File: src/rtl/noc_pkg.sv
// noc_pkg: shared definitions for the router output-channel allocator.
//   - flit-type encodings carried in the per-input flit_id field
//   - default flit-id field width
//   - allocator FSM state type
//   - sel_width(): index width for a count of n items (never below 1 bit)
package noc_pkg;

    localparam int FLIT_ID_W_DFLT = 2;

    localparam logic [1:0] FLIT_BODY      = 2'b00;
    localparam logic [1:0] FLIT_HEAD      = 2'b01;
    localparam logic [1:0] FLIT_TAIL      = 2'b10;
    localparam logic [1:0] FLIT_HEAD_TAIL = 2'b11;

    typedef enum logic {
        ST_IDLE = 1'b0,
        ST_BUSY = 1'b1
    } alloc_state_e;

    function automatic int sel_width(input int n);
        return (n > 1) ? $clog2(n) : 1;
    endfunction

endpackage

File: src/rtl/ochan_allocator_rr_arbiter.sv
// rr_arbiter: combinational single-winner arbiter.
//   Build option ALLOC_RR_EN:
//     defined   - round-robin; search starts at ptr and moves upward with wrap
//     undefined - fixed priority; lowest requesting index wins, ptr ignored
// Ports:
//   req  in  N   request vector
//   ptr  in  W   round-robin start index (always < N)
//   gnt  out N   one-hot grant (all zero when no request)
//   idx  out W   encoded winner index (0 when no request)
//   any  out 1   at least one request present
module rr_arbiter
    import noc_pkg::*;
#(
    parameter int N = 5,
    parameter int W = sel_width(N)
) (
    input  logic [N-1:0] req,
    input  logic [W-1:0] ptr,
    output logic [N-1:0] gnt,
    output logic [W-1:0] idx,
    output logic         any
);

    logic [2*N-1:0] req_dbl_s;
    logic [N-1:0]   req_rot_s;
    logic [N-1:0]   first_s;
    logic [W-1:0]   off_s;
    logic [W:0]     sum_s;
    logic           unused_ptr_s;

    // Rotate requests so the search origin sits at bit 0, isolate the lowest
    // set bit, encode its offset, then add the origin back modulo N.
    always_comb begin
`ifdef ALLOC_RR_EN
        req_dbl_s    = {req, req} >> ptr;
        unused_ptr_s = 1'b0;
`else
        req_dbl_s    = {{N{1'b0}}, req};
        unused_ptr_s = ^ptr;
`endif
        req_rot_s = req_dbl_s[N-1:0];
        first_s   = req_rot_s & (~req_rot_s + {{(N-1){1'b0}}, 1'b1});
        off_s     = '0;
        for (int i = 0; i < N; i++) begin
            off_s = off_s | (first_s[i] ? W'(i) : '0);
        end
`ifdef ALLOC_RR_EN
        sum_s = {1'b0, ptr} + {1'b0, off_s};
`else
        sum_s = {1'b0, off_s};
`endif
        idx = (sum_s >= (W+1)'(N)) ? W'(sum_s - (W+1)'(N)) : sum_s[W-1:0];
        any = |req;
        gnt = any ? ({{(N-1){1'b0}}, 1'b1} << idx) : '0;
    end

endmodule

File: src/rtl/ochan_allocator.sv
// ochan_allocator: wormhole switch allocator for a single router output.
//   Collects route results from IN_N inputs, arbitrates among head flits that
//   target OUT_CHAN_ID, locks the winner until its tail flit transfers, and
//   drives the crossbar select plus the pop strobe of the owning input VC.
//   Build option ALLOC_RR_EN: round-robin arbitration (pointer advances past
//   the owner on packet release); undefined gives fixed lowest-index priority.
// Ports:
//   clk_i          in   clock, rising edge
//   rst_i          in   asynchronous reset, active-high
//   rtr_res_i      in   per-input requested output index
//   rtr_res_vld_i  in   per-input route valid (lowest bit of each slice used)
//   flit_id_i      in   per-input head-of-queue flit type
//   data_vld_i     in   per-input flit present
//   ochan_rdy_i    in   downstream can accept a flit
//   sel_o          out  crossbar select (owning input)
//   out_vld_o      out  selected flit valid toward the output
//   chan_alloc_o   out  one-hot pop strobe to the owning input VC
module ochan_allocator
    import noc_pkg::*;
#(
    parameter int IN_N        = 5,
    parameter int OUT_M       = 5,
    parameter int FLIT_ID_W   = FLIT_ID_W_DFLT,
    parameter int OUT_CHAN_ID = 0,
    localparam int CHAN_SEL_W = sel_width(IN_N),
    localparam int RTR_RES_W  = sel_width(OUT_M)
) (
    input  logic                      clk_i,
    input  logic                      rst_i,
    input  logic [IN_N*RTR_RES_W-1:0] rtr_res_i,
    input  logic [IN_N*RTR_RES_W-1:0] rtr_res_vld_i,
    input  logic [IN_N*FLIT_ID_W-1:0] flit_id_i,
    input  logic [IN_N-1:0]           data_vld_i,
    input  logic                      ochan_rdy_i,
    output logic [CHAN_SEL_W-1:0]     sel_o,
    output logic                      out_vld_o,
    output logic [IN_N-1:0]           chan_alloc_o
);

    localparam logic [FLIT_ID_W-1:0] ID_HEAD      = FLIT_ID_W'(FLIT_HEAD);
    localparam logic [FLIT_ID_W-1:0] ID_TAIL      = FLIT_ID_W'(FLIT_TAIL);
    localparam logic [FLIT_ID_W-1:0] ID_HEAD_TAIL = FLIT_ID_W'(FLIT_HEAD_TAIL);

    alloc_state_e           state_r;
    logic [CHAN_SEL_W-1:0]  owner_r;
    logic [CHAN_SEL_W-1:0]  ptr_s;
    logic [FLIT_ID_W-1:0]   id_s [IN_N];
    logic [IN_N-1:0]        req_s;
    logic [IN_N-1:0]        unused_gnt_s;
    logic [CHAN_SEL_W-1:0]  win_idx_s;
    logic                   any_req_s;
    logic                   own_vld_s;
    logic [FLIT_ID_W-1:0]   own_id_s;
    logic                   xfer_s;
    logic                   tail_s;
    logic                   unused_route_vld_s;

`ifdef ALLOC_RR_EN
    logic [CHAN_SEL_W-1:0]  ptr_r;
    assign ptr_s = ptr_r;
`else
    assign ptr_s = '0;
`endif

    // Per-input request: valid route to this output with a head flit waiting.
    always_comb begin
        req_s              = '0;
        unused_route_vld_s = 1'b0;
        for (int i = 0; i < IN_N; i++) begin
            id_s[i]  = flit_id_i[i*FLIT_ID_W +: FLIT_ID_W];
            req_s[i] = rtr_res_vld_i[i*RTR_RES_W]
                     & (rtr_res_i[i*RTR_RES_W +: RTR_RES_W] == RTR_RES_W'(OUT_CHAN_ID))
                     & data_vld_i[i]
                     & ((id_s[i] == ID_HEAD) | (id_s[i] == ID_HEAD_TAIL));
            // Only the lowest bit of each route-valid slice carries meaning.
            for (int b = 1; b < RTR_RES_W; b++) begin
                unused_route_vld_s = unused_route_vld_s ^ rtr_res_vld_i[i*RTR_RES_W + b];
            end
        end
    end

    rr_arbiter #(
        .N (IN_N),
        .W (CHAN_SEL_W)
    ) u_arb (
        .req (req_s),
        .ptr (ptr_s),
        .gnt (unused_gnt_s),
        .idx (win_idx_s),
        .any (any_req_s)
    );

    // Owner-side view: valid, flit type, and whether this cycle moves a tail.
    always_comb begin
        own_vld_s = data_vld_i[owner_r];
        own_id_s  = id_s[owner_r];
        xfer_s    = (state_r == ST_BUSY) & own_vld_s & ochan_rdy_i;
        tail_s    = (own_id_s == ID_TAIL) | (own_id_s == ID_HEAD_TAIL);
    end

    // Output drive: silent in IDLE, mirror the owner's valid while BUSY.
    always_comb begin
        out_vld_o    = 1'b0;
        chan_alloc_o = '0;
        if (state_r == ST_BUSY) begin
            out_vld_o             = own_vld_s;
            chan_alloc_o[owner_r] = own_vld_s & ochan_rdy_i;
        end else begin
            out_vld_o    = 1'b0;
            chan_alloc_o = '0;
        end
    end

    // sel_o is the owner register itself, so it holds through IDLE.
    assign sel_o = owner_r;

    // Allocation FSM: grant in IDLE, hold the lock until a tail transfer.
    always_ff @(posedge clk_i or posedge rst_i) begin
        if (rst_i) begin
            state_r <= ST_IDLE;
            owner_r <= '0;
`ifdef ALLOC_RR_EN
            ptr_r   <= '0;
`endif
        end else begin
            case (state_r)
                ST_IDLE: begin
                    if (any_req_s) begin
                        owner_r <= win_idx_s;
                        state_r <= ST_BUSY;
                    end else begin
                        state_r <= ST_IDLE;
                    end
                end
                ST_BUSY: begin
                    if (xfer_s && tail_s) begin
                        state_r <= ST_IDLE;
`ifdef ALLOC_RR_EN
                        ptr_r   <= (owner_r == CHAN_SEL_W'(IN_N-1)) ? '0
                                 : owner_r + CHAN_SEL_W'(1);
`endif
                    end else begin
                        state_r <= ST_BUSY;
                    end
                end
                default: begin
                    state_r <= ST_IDLE;
                end
            endcase
        end
    end

endmodule

File: config.mk
export PLATFORM = asap7
export DESIGN_NAME = ochan_allocator
export DESIGN_NICKNAME = d
export VERILOG_FILES = /design/src/rtl/noc_pkg.sv /design/src/rtl/ochan_allocator_rr_arbiter.sv /design/src/rtl/ochan_allocator.sv
export SDC_FILE = /design/constraint.sdc
export NUM_CORES = 1
export LEC_CHECK = 0
export ABC_CLOCK_PERIOD_IN_PS = 635
export BUFFER_PORTS_ARGS = -buffer_cell BUFx2_ASAP7_75t_R
export CORE_ASPECT_RATIO = 1.5
export CORE_UTILIZATION = 30
export CORNER = TC
export DETAILED_ROUTE_END_ITERATION = 12
export PLACE_DENSITY_LB_ADDON = 0.05
export SLEW_MARGIN = 10
export SYNTH_ARGS = -nofsm -noshare
export SYNTH_HDL_FRONTEND = slang
export SYNTH_HIERARCHICAL = 1
export SYNTH_MINIMUM_KEEP_SIZE = 0
export SYNTH_SLANG_ARGS = --single-unit
File: constraint.sdc
# times in ps, capacitances in fF
create_clock -name clk_i -period 635 [get_ports clk_i]
set_input_delay 127 -clock clk_i [delete_from_list [all_inputs] [get_ports clk_i]]
set_output_delay 127 -clock clk_i [all_outputs]
set_load 2 [all_outputs]
File: asap7_excerpts/config.mk
# Some lines of asap7/config.mk
# A value set with ?= is a default, which the design's own settings replace.
export DONT_USE_CELLS          = *x1p*_ASAP7* *xp*_ASAP7*
export DONT_USE_CELLS          += SDF* ICG*
export PLACE_DENSITY ?= 0.60
export MIN_ROUTING_LAYER       ?= M2
export MIN_CLK_ROUTING_LAYER   ?= M4
export MAX_ROUTING_LAYER       ?= M7
File: asap7_excerpts/tech.lef
# Some lines of asap7/lef/asap7_tech_1x_201209.lef
LAYER M2
  TYPE ROUTING ;
  DIRECTION HORIZONTAL ;
  WIDTH 0.018 ;
  PITCH 0.045 0.036 ;
END M2
LAYER M3
  TYPE ROUTING ;
  DIRECTION VERTICAL ;
  PITCH 0.036 ;
  WIDTH 0.018 ;
END M3
LAYER M4
  TYPE ROUTING ;
  DIRECTION HORIZONTAL ;
  PITCH 0.048 ;
  WIDTH 0.024 ;
END M4
LAYER M5
  TYPE ROUTING ;
  DIRECTION VERTICAL ;
  PITCH 0.048 ;
  WIDTH 0.024 ;
END M5
LAYER M6
  TYPE ROUTING ;
  DIRECTION HORIZONTAL ;
  PITCH 0.064 ;
  WIDTH 0.032 ;
END M6
LAYER M7
  TYPE ROUTING ;
  DIRECTION VERTICAL ;
  PITCH 0.064 ;
  WIDTH 0.032 ;
  TYPE ROUTING ;
  DIRECTION VERTICAL ;
END M7
# Some lines of asap7/lef/asap7sc7p5t_28_R_1x_220121a.lef
SITE asap7sc7p5t
  CLASS CORE ;
  SIZE 0.054 BY 0.270 ;
END asap7sc7p5t
File: asap7_excerpts/setRC.tcl
# Some lines of asap7/setRC.tcl
# Resistance in kohm and capacitance in fF, per um of wire. Final timing uses extracted values instead.
set_layer_rc -layer M2 -resistance 4.62311E-02 -capacitance 1.84542E-01
set_layer_rc -layer M3 -resistance 3.63251E-02 -capacitance 1.53955E-01
set_layer_rc -layer M4 -resistance 2.03083E-02 -capacitance 1.89434E-01
set_layer_rc -layer M5 -resistance 1.93005E-02 -capacitance 1.71593E-01
set_layer_rc -layer M6 -resistance 1.18619E-02 -capacitance 1.76146E-01
set_layer_rc -layer M7 -resistance 1.25311E-02 -capacitance 1.47030E-01
set_wire_rc -signal -resistance 3.23151E-02 -capacitance 1.73323E-01
set_wire_rc -clock -resistance 5.13971E-02 -capacitance 1.44549E-01
File: asap7_excerpts/cells.lib
/* An excerpt, not the whole library; the values are those that the flow read. Cells: for some kinds
   of gate, the type with the most instances after synthesis of run 1. Some cells of the worst setup
   path after layout of run 1 are included. Delay tables are given for some arcs of that path. Where
   several tables fit an arc's edges, the slowest sets its delay; tables that set no delay on this
   path are left out. The other tables are samples, cut to their first index points. All files have
   the units and conditions of the first. Everything else is left out. */
/* asap7/lib/NLDM/asap7sc7p5t_AO_RVT_TT_nldm_211120.lib.gz */
library (asap7sc7p5t_AO_RVT_TT_nldm_211120) {
  delay_model : table_lookup;
  capacitive_load_unit (1,ff);
  leakage_power_unit : "1pW";
  time_unit : "1ps";
  voltage_unit : "1V";
  input_threshold_pct_fall : 50;
  input_threshold_pct_rise : 50;
  nom_temperature : 25;
  nom_voltage : 0.7;
  output_threshold_pct_fall : 50;
  output_threshold_pct_rise : 50;
  slew_lower_threshold_pct_fall : 10;
  slew_lower_threshold_pct_rise : 10;
  slew_upper_threshold_pct_fall : 90;
  slew_upper_threshold_pct_rise : 90;
  operating_conditions (PVT_0P7V_25C) {
    process : 1;
    temperature : 25;
    voltage : 0.7;
  }
  lu_table_template (delay_template_7x7_x1) {
    variable_1 : input_net_transition;
    variable_2 : total_output_net_capacitance;
  }
  cell (AO21x1_ASAP7_75t_R) {
    area : 0.08748;
    leakage_power () {
      value : 121.333;
    }
    pin (Y) {
      direction : output;
      function : "(A1 * A2) + (B)";
      timing () {
        related_pin : "B";
        timing_sense : positive_unate;
        timing_type : combinational;
        when : "(!A1 * A2)";
        cell_rise (delay_template_7x7_x1) {
          index_1 ("5, 10, 20, 40, 80, 160, 320");
          index_2 ("0.72, 1.44, 2.88, 5.76, 11.52, 23.04, 46.08");
          values ( \
            "13.7514, 16.8361, 22.6744, 34.1131, 56.8478, 102.229, 192.947", \
            "15.5146, 18.6053, 24.4576, 35.9069, 58.6537, 104.035, 194.757", \
            "18.483, 21.5831, 27.4473, 38.9215, 61.6826, 107.088, 197.803", \
            "22.6296, 25.7789, 31.7062, 43.225, 65.9805, 111.4, 202.116", \
            "28.2606, 31.4882, 37.377, 48.9099, 71.7842, 117.224, 207.939", \
            "35.554, 38.9825, 44.9759, 56.4801, 79.2972, 124.937, 215.767", \
            "44.4972, 48.3504, 54.6345, 66.1689, 88.9844, 134.457, 225.524" \
          );
        }
      }
    }
    pin (A1) {
      direction : input;
      capacitance : 0.556025;
    }
    pin (A2) {
      direction : input;
      capacitance : 0.57002;
    }
    pin (B) {
      direction : input;
      capacitance : 0.570737;
    }
  }
}
/* asap7/lib/NLDM/asap7sc7p5t_INVBUF_RVT_TT_nldm_220122.lib.gz */
library (asap7sc7p5t_INVBUF_RVT_TT_nldm_211120) {
  power_lut_template (power_template_7x7_x1) {
    variable_1 : input_transition_time;
    variable_2 : total_output_net_capacitance;
  }
  cell (INVx1_ASAP7_75t_R) {
    area : 0.04374;
    leakage_power () {
      value : 51.1588;
    }
    pin (Y) {
      direction : output;
      function : "!A";
      internal_power () {
        related_pin : "A";
        rise_power (power_template_7x7_x1) {
          index_1 ("5, 10, 20");
          index_2 ("0.72, 1.44, 2.88");
          values ( \
            "0.121576, 0.124757, 0.126906", \
            "0.116237, 0.119238, 0.120157", \
            "0.114365, 0.116262, 0.120033" \
          );
        }
      }
    }
    pin (A) {
      direction : input;
      capacitance : 0.619928;
    }
  }
}
/* asap7/lib/NLDM/asap7sc7p5t_SEQ_RVT_TT_nldm_220123.lib */
library (asap7sc7p5t_SEQ_RVT_TT_nldm_220123) {
  lu_table_template (delay_template_7x7) {
    variable_1 : input_net_transition;
    variable_2 : total_output_net_capacitance;
  }
  cell (DFFASRHQNx1_ASAP7_75t_R) {
    area : 0.37908;
    pin (QN) {
      direction : output;
      function : "IQN";
      timing () {
        related_pin : "CLK";
        timing_sense : non_unate;
        timing_type : rising_edge;
        cell_rise (delay_template_7x7) {
          index_1 ("5, 10, 20, 40, 80, 160, 320");
          index_2 ("0.72, 1.44, 2.88, 5.76, 11.52, 23.04, 46.08");
          values ( \
            "51.286, 56.4726, 65.0016, 79.1087, 103.387, 149.391, 240.437", \
            "53.0107, 58.1956, 66.7304, 80.8384, 105.117, 151.12, 242.151", \
            "56.3661, 61.5683, 70.0939, 84.197, 108.496, 154.343, 245.679", \
            "61.9452, 67.1315, 75.668, 89.7751, 114.05, 160.054, 251.087", \
            "69.8395, 75.034, 83.5705, 97.6775, 121.97, 167.944, 259.157", \
            "80.5917, 85.7686, 94.3048, 108.414, 132.658, 178.637, 269.669", \
            "94.6007, 99.7828, 108.309, 122.414, 146.703, 192.672, 283.54" \
          );
        }
      }
    }
    pin (CLK) {
      direction : input;
      capacitance : 0.462899;
    }
    pin (D) {
      direction : input;
      capacitance : 0.561679;
    }
    pin (RESETN) {
      direction : input;
      capacitance : 0.73979;
    }
    pin (SETN) {
      direction : input;
      capacitance : 1.07945;
    }
    ff (IQN,IQNN) {
      clear : "!SETN";
      clocked_on : "CLK";
      next_state : "!D";
      preset : "!RESETN";
    }
  }
}
/* asap7/lib/NLDM/asap7sc7p5t_SIMPLE_RVT_TT_nldm_211120.lib.gz */
library (asap7sc7p5t_SIMPLE_RVT_TT_nldm_211120) {
  power_lut_template (power_template_7x7_x1) {
    variable_1 : input_transition_time;
    variable_2 : total_output_net_capacitance;
  }
  cell (AND2x2_ASAP7_75t_R) {
    area : 0.08748;
    leakage_power () {
      value : 149.786;
    }
    pin (Y) {
      direction : output;
      function : "(A * B)";
      internal_power () {
        related_pin : "B";
        rise_power (power_template_7x7_x1) {
          index_1 ("5, 10");
          index_2 ("1.44, 2.88, 5.76");
          values ( \
            "0.175097, 0.183024, 0.191141", \
            "0.171715, 0.179555, 0.187858" \
          );
        }
      }
    }
    pin (A) {
      direction : input;
      capacitance : 0.483326;
    }
    pin (B) {
      direction : input;
      capacitance : 0.526322;
    }
  }
}
### Yosys cells after proc, flatten, opt, wreduce, memory -nomap -nowiden

Cells that the tools add are included.
W data, S select, Z words.

| storage, ports and cells | value |
|---|---|
| bits in latches | 0 |
| word-level logic and storage cells | 78 |
| memories | 0 |
| bits in registers | 4 |
| bits in read-only memories | 0 |
| memory bits (writable) | 0 |

| cells by class | value |
|---|---|
| $mul | 0 |
| muxes and demuxes | 17 |
| bitwise gates (word level) | 32 |
| shift-type cells | 0 |
| order comparisons | 4 |
| reductions and logical operators | 9 |
| divide/modulo/power cells | 0 |
| add/sub/neg operators | 2 |
| equal/unequal tests | 12 |

Operator list:

| kind | number |
|---|---|
| $and A1 B1 Y1 | 18 |
| $logic_not A3 Y1 | 5 |
| $eq A2 B2 Y1 const B | 7 |
| $and A5 B5 Y5 | 2 |
| $eq A2 B1 Y1 const B | 5 |
| $or A3 B3 Y3 | 3 |
| $mux W2 | 4 |
| $bmux W2 S3 | 1 |
| $mux W1 | 6 |
| $mux W3 | 2 |
| $or A1 B1 Y1 | 6 |
| $add A5 B1 Y5 const B | 1 |
| $mux W5 | 1 |
| $not A5 Y5 | 1 |
| $reduce_or A5 Y1 | 1 |
| $ge A4 B4 Y1 const B | 1 |
| $lt A3 B4 Y1 const B | 1 |
| $not A3 Y4 | 1 |
| $bmux W1 S3 | 1 |
| $demux W1 S3 | 1 |
| $ge A3 B1 Y1 const B | 1 |
| $ge A3 B3 Y1 const B | 1 |
| $sub A3 B3 Y3 const B | 1 |
| $logic_and A1 B1 Y1 | 2 |
| other kinds (3) | 3 |

### Logic depth before layout (Yosys ltp)

Gate-level depths: netlist of run 1.

| depth | value |
|---|---|
| depth in word-level cells | 13 |
| gate-level depth with buffers | 8 |

### By module

The synthesis of run 1 kept the hierarchy.

By module, submodules not included:

| module | area an instance (um2) | times used | cells an instance |
|---|---|---|---|
| ochan_allocator | 6.663 | 1 | 68 |
| rr_arbiter | 1.196 | 1 | 15 |

### Least setup slack after synthesis of run 1

No wires, ideal clock.

| timing path | value |
|---|---|
| kind | input -> output |
| from | input port data_vld_i[0] |
| to | output port chan_alloc_o[0] |
| setup slack | 254.6 ps |
| cell stages on the path | 5 |
| arrival | 253.4 ps |
| cell sequence | AND2x4 -> AO21x1 -> AO221x1 -> AND3x2 -> AND3x2 |

| between the ends | value |
|---|---|
| longest elaborated chain between the ends | 5 |

RTL lines:

| item | line | RTL |
|---|---|---|
| start, declared | ochan_allocator.sv:33 | `input logic [IN_N-1:0] data_vld_i,` |
| $bmux W1 S3 | ochan_allocator.sv:95 | `own_vld_s = data_vld_i[owner_r];` |
| $mux W1 (not written as such) | ochan_allocator.sv:95 |  |
| $and A1 B1 Y1 | ochan_allocator.sv:107 | `chan_alloc_o[owner_r] = own_vld_s & ochan_rdy_i;` |
| $and A5 B5 Y5 (no line) | - |  |
| $mux W5 | ochan_allocator.sv:105 | `if (state_r == ST_BUSY) begin` |
| end, declared | ochan_allocator.sv:37 | `output logic [IN_N-1:0] chan_alloc_o` |

No other way between the ends. The select of a mux whose other input is x is not followed.

### Final worst setup path of run 1

| timing path | value |
|---|---|
| from | register owner_r[0] (netlist: sel_o[0]) |
| to | output port chan_alloc_o[0] |

| between the ends | value |
|---|---|
| longest elaborated chain between the ends | 6 |
| elaborated cells between the ends (all ways) | 10 |

RTL lines:

| item | line | RTL |
|---|---|---|
| start, declared | ochan_allocator.sv:45 | `logic [CHAN_SEL_W-1:0] owner_r;` |
| start signal, assigned | ochan_allocator.sv:129 | `owner_r <= win_idx_s;` |
| $lt A3 B4 Y1 (not written as such) or $ge A3 B1 Y1 (tied branches) | ochan_allocator.sv:107 |  |
| $logic_and A1 B1 Y1 (not written as such) | ochan_allocator.sv:107 |  |
| $mux W1 (not written as such) | ochan_allocator.sv:107 |  |
| $demux W1 S3 | ochan_allocator.sv:107 |  |
| $and A5 B5 Y5 (no line) * | - |  |
| $mux W5 * | ochan_allocator.sv:105 |  |

Mark *: on every way between the ends. The rest lies on a longest branch, timed or not. The select of a mux whose other input is x is not followed.

### Use of the excerpt's cells after synthesis of run 1

Instances and area:

| cell type | number | total area (um2) |
|---|---|---|
| INVx1 | 21 | 0.919 |
| AND2x2 | 9 | 0.787 |
| AO21x1 | 7 | 0.612 |
| DFFASRHQNx1 | 4 | 1.516 |
| other types (17) | 42 | 4.024 |
| all cells | 83 | 7.859 |

### Cell delays on the worst setup path of the routed design of run 1

Loads are pin plus wire capacitance. Wire resistance can move a delay away from a plain table lookup.

| launch | value |
|---|---|
| kind | register -> output |
| clock arrival at the launching flip-flop | 33.8 ps |

Arc by arc:

| cell type | pins | edge in and out | input wire delay (ps) | input transition (ps) | fanout | load (fF) | cell delay (ps) |
|---|---|---|---|---|---|---|---|
| DFFASRHQNx1 | CLK->QN | rise->rise | 0.0 | 9.2 | 10 | 10.05 | 97.3 |
| AND2x4 | B->Y | rise->rise | 2.1 | 104.7 | 1 | 0.59 | 34.4 |
| AO21x1 | B->Y | rise->rise | 0.0 | 9.9 | 1 | 0.61 | 15.0 |
| AO221x1 | A2->Y | rise->rise | 0.1 | 10.3 | 2 | 1.30 | 30.2 |
| AND3x2 | C->Y | rise->rise | 0.1 | 18.3 | 5 | 3.79 | 37.3 |
| AND3x2 | C->Y | rise->rise | 0.2 | 25.3 | 1 | 0.70 | 29.9 |
| BUFx2 | A->Y | rise->rise | 0.1 | 13.6 | 1 | 2.18 | 21.7 |

| end of the path | value |
|---|---|
| arrival | 302.4 ps |
| required time | 508.0 ps |
| setup slack | 205.6 ps |

==> results of run 1 <==
[power groups by stage]
| stage | registers, mW | clock network [mW] | logic (mW) |
|---|---|---|---|
| after floorplan | 0.00654 | 0 | 0.00194 |
| after global placement | 0.00654 | 0 | 0.00601 |
| after detailed placement | 0.00654 | 0 | 0.00611 |
| after CTS | 0.00643 | 0.00757 | 0.00612 |
| after global routing | 0.00642 | 0.00814 | 0.00638 |
| final | 0.00644 | 0.00749 | 0.00607 |
[worst max path at each step]
stage | from | endpoint | slack, ps | cells past startpoint
after floorplan | data_vld_i[0] | chan_alloc_o[0] | 255 | 5
after global placement | data_vld_i[0] | chan_alloc_o[0] | 212 | 7
after detailed placement | data_vld_i[0] | chan_alloc_o[0] | 210 | 7
after CTS | sel_o[0] | chan_alloc_o[0] | 203 | 6
after global routing | sel_o[0] | chan_alloc_o[0] | 196 | 6
final | sel_o[0] | chan_alloc_o[0] | 206 | 6
[critical path: cells and delay by family, from the launching register on]
kind / cells / cell delay [ps]
flip-flops: 1 / 97
AO/OA/AOI/OAI: 2 / 45
AND/OR/NAND/NOR: 3 / 102
buffers and inverters: 1 / 22
[cell type report]
cell class,count,share of cell area (%)
tap,44,10.48
sequential,4,12.38
tie,4,1.429
clock buffer,3,1.786
timing repair buffer,46,27.38
multi-input combinational,46,36.79
inverter,25,9.762
[flip-flops by register name, summed over array words and instances, names as in the netlist]
| name | count |
|---|---|
| sel_o | 3 |
| state_r | 1 |
[metrics by stage]
stage | worst slack [ps] | instances | hold WS [ps] | total power, mW | utilization [%]
after CTS | 202.7 | 172 | 64.86 | 0.02012 | 50.91
after global routing | 195.9 | 172 | 67.14 | 0.02094 | 50.91
final | 205.6 | 172 | 64.30 | 0.02000 | 50.91
after global placement | 211.6 | 169 | 63.93 | 0.01255 | 50.00
after floorplan | 254.6 | 81 | 60.34 | 0.008478 | -
after detailed placement | 210.0 | 169 | 64.54 | 0.01265 | 50.00
[layer usage]
metal | track usage [%] | routed length (µm)
M4 | 3.393 | 25
M2 | 6.842 | 54
M7 | 0 | 0
M5 | 3.869 | 23
M6 | 0 | 0
M3 | 10.05 | 87
==> results.json, run 1 <==
{
  "outcome": "completed",
  "rsz0062_at_grt": "no",
  "clkPwrFrac_pct": 37.5,
  "place_area_um2": 12.03,
  "cts_sinks": 4,
  "power_density_nw_per_um2": 1633,
  "min_period_ps": 429.4,
  "syn_avg_cell_area_um2": 0.09523,
  "max_slew_margin_pct": 67.25,
  "worst_path_most_repeated_cell": "AND3x2",
  "pwr-share-comb_pct": 30.4,
  "fp.dieW_um": 6.088,
  "fin_nets": 178,
  "switching_share_pct": 24.72,
  "fin_setup_tns_ps": 0,
  "grt-ovfl-total": 0,
  "max_freq_ghz": 2.329,
  "drtIter0Drc": 6,
  "clock_skew_ps": 1.118,
  "leakage_nw": 11.55,
  "drt.antenna.violating_nets": 0,
  "clock_latency_ps": 34,
  "clk_pin_slew_worst_paths_ps": 9,
  "start_kind": "flop",
  "critPathSlowestCell": "DFFASRHQNx1",
  "cts_resized": 0,
  "final_common_cell": "BUFx2",
  "cts_root_buf": "BUFx2",
  "r2r_slack_ps": 377,
  "crit_type": "reg2out",
  "clockBufferDepth": 2,
  "required_ps": 508,
  "pin_count": 57,
  "cp_cell_sequence": "AND2x4 -> AO21x1 -> AO221x1 -> AND3x2 -> AND3x2 -> BUFx2",
  "area_growth_pct": 62.80,
  "hold_path_end": "state_r",
  "n_antenna_cell": 0,
  "hp-class": "reg2reg",
  "cp_max_fo": 10,
  "wl_per_cell_um": 1.099,
  "multi_input_area_um2": 4.505,
  "io_buffers": 46,
  "internal_power_mw": 0.01505,
  "cts_max_level": 1,
  "num_vias": 808,
  "irDropWorstVdd_uv": 488.1,
  "final_layout_size_suffix_gt1_share_pct": 55.47,
  "final_cell_mix": "BUFx2, INVx1, AND2x2, AO21x1",
  "viasPerCell": 4.698,
  "track_usage_pct": 4.915,
  "cts_tree": "built",
  "finalInstanceArea_um2": 12.25,
  "arrival_ps": 302,
  "seqPwrFrac_pct": 32.2,
  "synth.cell_area_um2": 7.523,
  "max_stage_delay_ps": 97,
  "grt_pass1_wl_um": 311,
  "core_um2": 24.06,
  "hold_viol": 0,
  "period_share_pct": 67.62,
  "p_switching_mw": 0.004944,
  "grt_pass1_vias": 872,
  "wl_um": 189,
  "grt_max_degree": 11,
  "rr_startpoint": "sel_o[0]",
  "hold_path_depth": 1,
  "rows": 22,
  "die_y_um": 8.132,
  "drtPass1Iterations": 2,
  "rr_endpoint": "state_r",
  "nFillCells": 175,
  "gp_congestion": 0.4952,
  "cts_hold_buffers": 0,
  "setup_violations": 0,
  "cts_setup_buffers": 0,
  "endpoint_kind": "output pin",
  "drc": 0,
  "initial_core_util_pct": 31.27,
  "cts_buffers": 3,
  "finalMaxSlewViolations": 0,
  "yosys_warnings": 33,
  "drv_cap": 0,
  "seqCellArea_um2": 1.516,
  "worst_pin_slew_ps": 104.8,
  "dieArea_um2": 49.51,
  "synthCells": 79,
  "hpwlAfterDp_um": 178.5,
  "hold_path_startpoint": "state_r",
  "r2r_cells": 5
}
Note: power is estimated with default switching activity, not from simulation.
==> inputs of run 2 (changes only) <==
--- a/config.mk
+++ b/config.mk
@@ -5,7 +5,7 @@
 export SDC_FILE = /design/constraint.sdc
 export NUM_CORES = 1
 export LEC_CHECK = 0
-export ABC_CLOCK_PERIOD_IN_PS = 635
+export ABC_CLOCK_PERIOD_IN_PS = 435
 export BUFFER_PORTS_ARGS = -buffer_cell BUFx2_ASAP7_75t_R
 export CORE_ASPECT_RATIO = 1.5
 export CORE_UTILIZATION = 30
==> constraint.sdc (replaced) <==
# times in ps, capacitances in fF
create_clock -name clk_i -period 435 [get_ports clk_i]
set_input_delay 87 -clock clk_i [delete_from_list [all_inputs] [get_ports clk_i]]
set_output_delay 87 -clock clk_i [all_outputs]
set_load 2 [all_outputs]
==> run 2 against run 1 <==
- worst setup slack got worse by 160 ps
- sequential share of layout area is the same
- combinational power grew 46%
- clock power grew 47%
- critical path type unchanged
- highest routed layer unchanged
- first-iteration DRC count is 83% higher
- global-route usage barely moved
==> results.json, run 2 (synthesized netlist as in run 1, its figures left out) <==
{
  "cts_setup_buffers": 0,
  "nFillCells": 181,
  "largest_reg_flops": 3,
  "final_common_cell": "BUFx2",
  "grt_pass1_vias": 873,
  "cts_buffers": 3,
  "drtPass1Iterations": 2,
  "hpwlAfterDp_um": 179.2,
  "fin_nets": 178,
  "clock_skew_ps": 1.135,
  "drtIter0Drc": 11,
  "grt_pass1_wl_um": 311,
  "worst_path_most_repeated_cell": "AND3x2",
  "endpoint_kind": "output pin",
  "outcome": "completed",
  "irDropWorstVdd_uv": 712.4,
  "utilization_pct": 50.91,
  "drt.antenna.violating_nets": 0,
  "gp_congestion": 0.4952,
  "final_layout_size_suffix_gt1_share_pct": 55.47,
  "setup_violations": 0,
  "clk_pin_slew_worst_paths_ps": 9,
  "cts_hold_buffers": 0,
  "arrival_ps": 305,
  "hold_viol": 0,
  "wl_per_cell_um": 1.122,
  "leakage_nw": 11.55,
  "grt_max_degree": 11,
  "n_antenna_cell": 0,
  "finalMaxSlewViolations": 0,
  "max_slew_margin_pct": 66.67,
  "viasPerCell": 4.762,
  "power_density_nw_per_um2": 2384,
  "place_inst": 169,
  "final_cell_mix": "BUFx2, INVx1, AND2x2, AO21x1",
  "dieArea_um2": 49.51,
  "seqCellArea_um2": 1.516,
  "grt-ovfl-total": 0,
  "setup_ws_ps": 42.54,
  "drv_cap": 0,
  "cp_max_fo": 10,
  "max_stage_delay_ps": 99,
  "die_y_um": 8.132,
  "final_cells": 172,
  "cts_max_level": 1,
  "period_share_pct": 90.22,
  "crit_type": "reg2out",
  "min_period_ps": 392.5,
  "wl_m3_um": 89,
  "cts_root_buf": "BUFx2",
  "num_vias": 819,
  "fp.dieW_um": 6.088,
  "hp-class": "in2async",
  "rr_startpoint": "sel_o[0]",
  "power_mw": 0.02920,
  "wl_m2_um": 53,
  "m4_wirelength_um": 26,
  "crit_path_start": "sel_o[0]",
  "start_kind": "flop",
  "core_um2": 24.06,
  "pin_count": 57,
  "rows": 22,
  "track_usage_pct": 4.930,
  "place_ws_ps": 79.95,
  "wl_um": 193,
  "area_growth_pct": 62.80,
  "fin_setup_tns_ps": 0,
  "initial_core_util_pct": 31.27,
  "cts_resized": 0,
  "critPathSlowestCell": "DFFASRHQNx1",
  "rsz0062_at_grt": "no",
  "multi_input_area_um2": 4.505,
  "io_buffers": 46,
  "cts_tree": "built",
  "clockBufferDepth": 2,
  "drc": 0,
  "max_freq_ghz": 2.548,
  "required_ps": 348,
  "clock_latency_ps": 34,
  "path_buf_inv": 1,
  "cts_sinks": 4,
  "cp_cell_sequence": "AND2x4 -> AO21x1 -> AO221x1 -> AND3x2 -> AND3x2 -> BUFx2",
  "cpLargestDelayFamily": "simple AND/OR/NAND/NOR gates",
  "worst_pin_slew_ps": 106.6
}
[run 2: cell counts in the layout (fill, tap and decap cells not counted)]
No cell type changed its count.
[run 2: path summary, 6_finish.rpt]
kind | to | slack, ps | cells after the start
setup / recovery | chan_alloc_o[0] | 43 | 6
setup reg to reg | state_r | 175 | 5
hold / removal | sel_o[2] | 57 | 2
hold reg to reg | state_r | 64 | 1
max in group asynchronous | state_r | 366 | 2
min in group clk_i | state_r | 64 | 1
[run 2: layout make-up]
type	instances	area share, %
Inverter	25	9.762
Tie cell	4	1.429
Multi-Input combinational cell	46	36.79
Sequential cell	4	12.38
Timing Repair Buffer	46	27.38
Clock buffer	3	1.786
Tap cell	44	10.48
[run 2: report_power, final]
part | total [mW] | switching, mW | internal, mW | leakage (nW)
clock network | 0.0110 | 0.00404 | 0.00692 | 0.205
registers | 0.00939 | 0 | 0.00939 | 0.831
logic | 0.00886 | 0.00319 | 0.00565 | 10.5
total | 0.0292 | 0.00723 | 0.0220 | 11.5
[run 2: per-stage QoR]
stage / hold WS (ps) / area, µm²
floorplan: 60.34 / 7.611
global placement: 63.93 / 12.03
detailed placement: 64.54 / 12.03
CTS: 56.52 / 12.25
global route: 56.74 / 12.25
finish: 56.50 / 12.25
[run 2: routing by layer]
| metal | GRT usage (%) | share of wire (%) | vias up |
|---|---|---|---|
| M1 | - | - | 349 |
| M2 | 6.683 | 27 | 394 |
| M3 | 10.11 | 46 | 52 |
| M4 | 3.571 | 13 | 24 |
| M5 | 3.869 | 12 | 0 |
| M6 | 0 | 0 | 0 |
| M7 | 0 | 0 | - |
==> inputs of run 3 (changes only) <==
--- a/config.mk
+++ b/config.mk
@@ -5,11 +5,11 @@
 export SDC_FILE = /design/constraint.sdc
 export NUM_CORES = 1
 export LEC_CHECK = 0
-export ABC_CLOCK_PERIOD_IN_PS = 435
+export ABC_CLOCK_PERIOD_IN_PS = 325
 export BUFFER_PORTS_ARGS = -buffer_cell BUFx2_ASAP7_75t_R
-export CORE_ASPECT_RATIO = 1.5
-export CORE_UTILIZATION = 30
+export CORE_UTILIZATION = 35
 export CORNER = TC
+export CTS_CLUSTER_SIZE = 16
 export DETAILED_ROUTE_END_ITERATION = 12
 export PLACE_DENSITY_LB_ADDON = 0.05
 export SLEW_MARGIN = 10
==> constraint.sdc (replaced) <==
# times in ps, capacitances in fF
create_clock -name clk_i -period 325 [get_ports clk_i]
set_input_delay 65 -clock clk_i [delete_from_list [all_inputs] [get_ports clk_i]]
set_output_delay 65 -clock clk_i [all_outputs]
set_load 2 [all_outputs]
==> run 3 against run 2 <==
- the run now ends with negative setup slack unresolved
- die area fell by 11%
- critical path type unchanged
- routed wire length fell by 3.1%
- final cell count fell by 5.2%
- final area rose by 2.0%
- clock skew rose by 0.30 ps
- register-to-register slack got worse by 98 ps
- hold slack got worse by 22 ps
- largest cell class unchanged
==> results.json, run 3 (synthesized netlist as in run 1, its figures left out) <==
{
  "min_period_ps": 333.1,
  "start_kind": "flop",
  "setup_violations": 4,
  "grt-ovfl-total": 0,
  "num_vias": 820,
  "finalInstanceArea_um2": 12.50,
  "crit_type": "reg2out",
  "cts_hold_buffers": 0,
  "power_density_nw_per_um2": 3132,
  "cpLargestDelayFamily": "simple AND/OR/NAND/NOR gates",
  "utilization_pct": 63.01,
  "area_growth_pct": 66.09,
  "hpwlAfterDp_um": 174.2,
  "rsz0062_at_grt": "yes",
  "max_freq_ghz": 3.002,
  "outcome": "finished, violations left",
  "fin_nets": 181,
  "final_cell_mix": "BUFx2, INVx1, AND2x2, AO21x1",
  "max_slew_margin_pct": 82.33,
  "grt_pass1_wl_um": 302,
  "irDropWorstVdd_uv": 1408,
  "wl_um": 187,
  "hold_viol": 0,
  "leakage_nw": 13.16,
  "clk_pin_slew_worst_paths_ps": 10,
  "wl_per_cell_um": 1.147,
  "core_um2": 19.83,
  "clockBufferDepth": 2,
  "cts_sinks": 4,
  "worst_pin_slew_ps": 56.53,
  "pin_count": 57,
  "clock_latency_ps": 34,
  "io_buffers": 46,
  "cp_cell_sequence": "INVx2 -> AND4x1 -> AO221x1 -> AND3x4 -> AND3x2 -> BUFx6f",
  "gp_congestion": 0.4925,
  "clock_skew_ps": 1.435,
  "viasPerCell": 5.031,
  "die_y_um": 6.636,
  "cts_tree": "built",
  "max_stage_delay_ps": 74,
  "nFillCells": 136,
  "rows": 16,
  "drtIter0Drc": 28,
  "path_depth": 6,
  "track_usage_pct": 5.474,
  "arrival_ps": 268,
  "drv_cap": 0,
  "required_ps": 260,
  "setup_ws_ps": -8.128,
  "drc": 0,
  "initial_core_util_pct": 37.94,
  "largest_reg_flops": 3,
  "dieArea_um2": 44.04,
  "grt_max_degree": 11,
  "cts_root_buf": "BUFx2",
  "finalMaxSlewViolations": 0,
  "violations": "negative setup slack",
  "period_share_pct": 102.5,
  "cts_max_level": 1,
  "cp_max_fo": 5,
  "critPathSlowestCell": "DFFASRHQNx1",
  "final_layout_size_suffix_gt1_share_pct": 56.49,
  "endpoint_kind": "output pin",
  "cts_buffers": 3,
  "final_common_cell": "BUFx2",
  "grt_pass1_vias": 855,
  "fp.dieW_um": 6.636,
  "n_antenna_cell": 0,
  "hp-class": "in2async",
  "path_buf_inv": 2,
  "drtPass1Iterations": 2,
  "r2r_cells": 7,
  "place_area_um2": 11.77,
  "drt.antenna.violating_nets": 0
}
run 3: cell types whose count changed in the layout (fill, tap and decap cells not counted), sizes merged:
cell / delta
BUF: +3
run 3: through the flow:
stage	hold slack [ps]	power, mW	worst slack [ps]	TNS, ps	cells
2_1_floorplan	52.45	0.01656	41.95	0	81
3_3_place_gp	64.20	0.02449	21.46	0	158
3_5_place_dp	66.82	0.02462	19.62	0	158
4_1_cts	34.84	0.03923	-9.486	-36.86	163
5_1_grt	35.14	0.04112	-18.27	-71.48	163
6_report	34.58	0.03913	-8.128	-31.63	163
run 3: per-layer routing:
layer	track usage (%)	vias to the layer above	wire length, µm
M7	0	-	0
M6	0	0	0
M5	3.012	0	14
M4	4.118	20	29
M3	11.00	62	84
M2	8.947	383	59
M1	-	355	-
run 3: report_power, final:
part	internal [mW]	total [mW]	leakage (nW)	switching [mW]
combinational	0.00757	0.0118	12.1	0.00426
sequential	0.0126	0.0126	0.831	0
clock	0.00926	0.0147	0.205	0.00546
total	0.0294	0.0391	13.2	0.00972
run 3: repair_timing:
action | 4_1_cts | 5_1_grt
resized for setup | 7 | 2
pin swaps | 5 | 1
gates cloned | 0 | 0
endpoints found under the setup margin | 4 | 4
setup buffers | 2 | 0
endpoints found under the hold margin | 0 | 0
run 3: final timing paths:
| path | slack, ps | to | startpoint |
|---|---|---|---|
| max in group asynchronous | 277 | state_r | rst_i |
| setup reg to reg | 76 | state_r | sel_o[0] |
| setup / recovery | -8 | chan_alloc_o[3] | sel_o[2] |
| hold / removal | 35 | sel_o[1] | rst_i |
| min in group clk_i | 65 | state_r | state_r |
| hold reg to reg | 65 | state_r | state_r |
run 3: final cells by class:
| cell class | count | area [µm²] | share of cell area [%] |
|---|---|---|---|
| repair buffers | 49 | 3.849 | 30.81 |
| clock buffers | 3 | 0.2187 | 1.750 |
| well taps | 32 | 0.9331 | 7.468 |
| flip-flops and latches | 4 | 1.516 | 12.14 |
| multi-input cells | 46 | 4.607 | 36.87 |
| tie cells | 4 | 0.1750 | 1.400 |
| inverters | 25 | 1.196 | 9.568 |
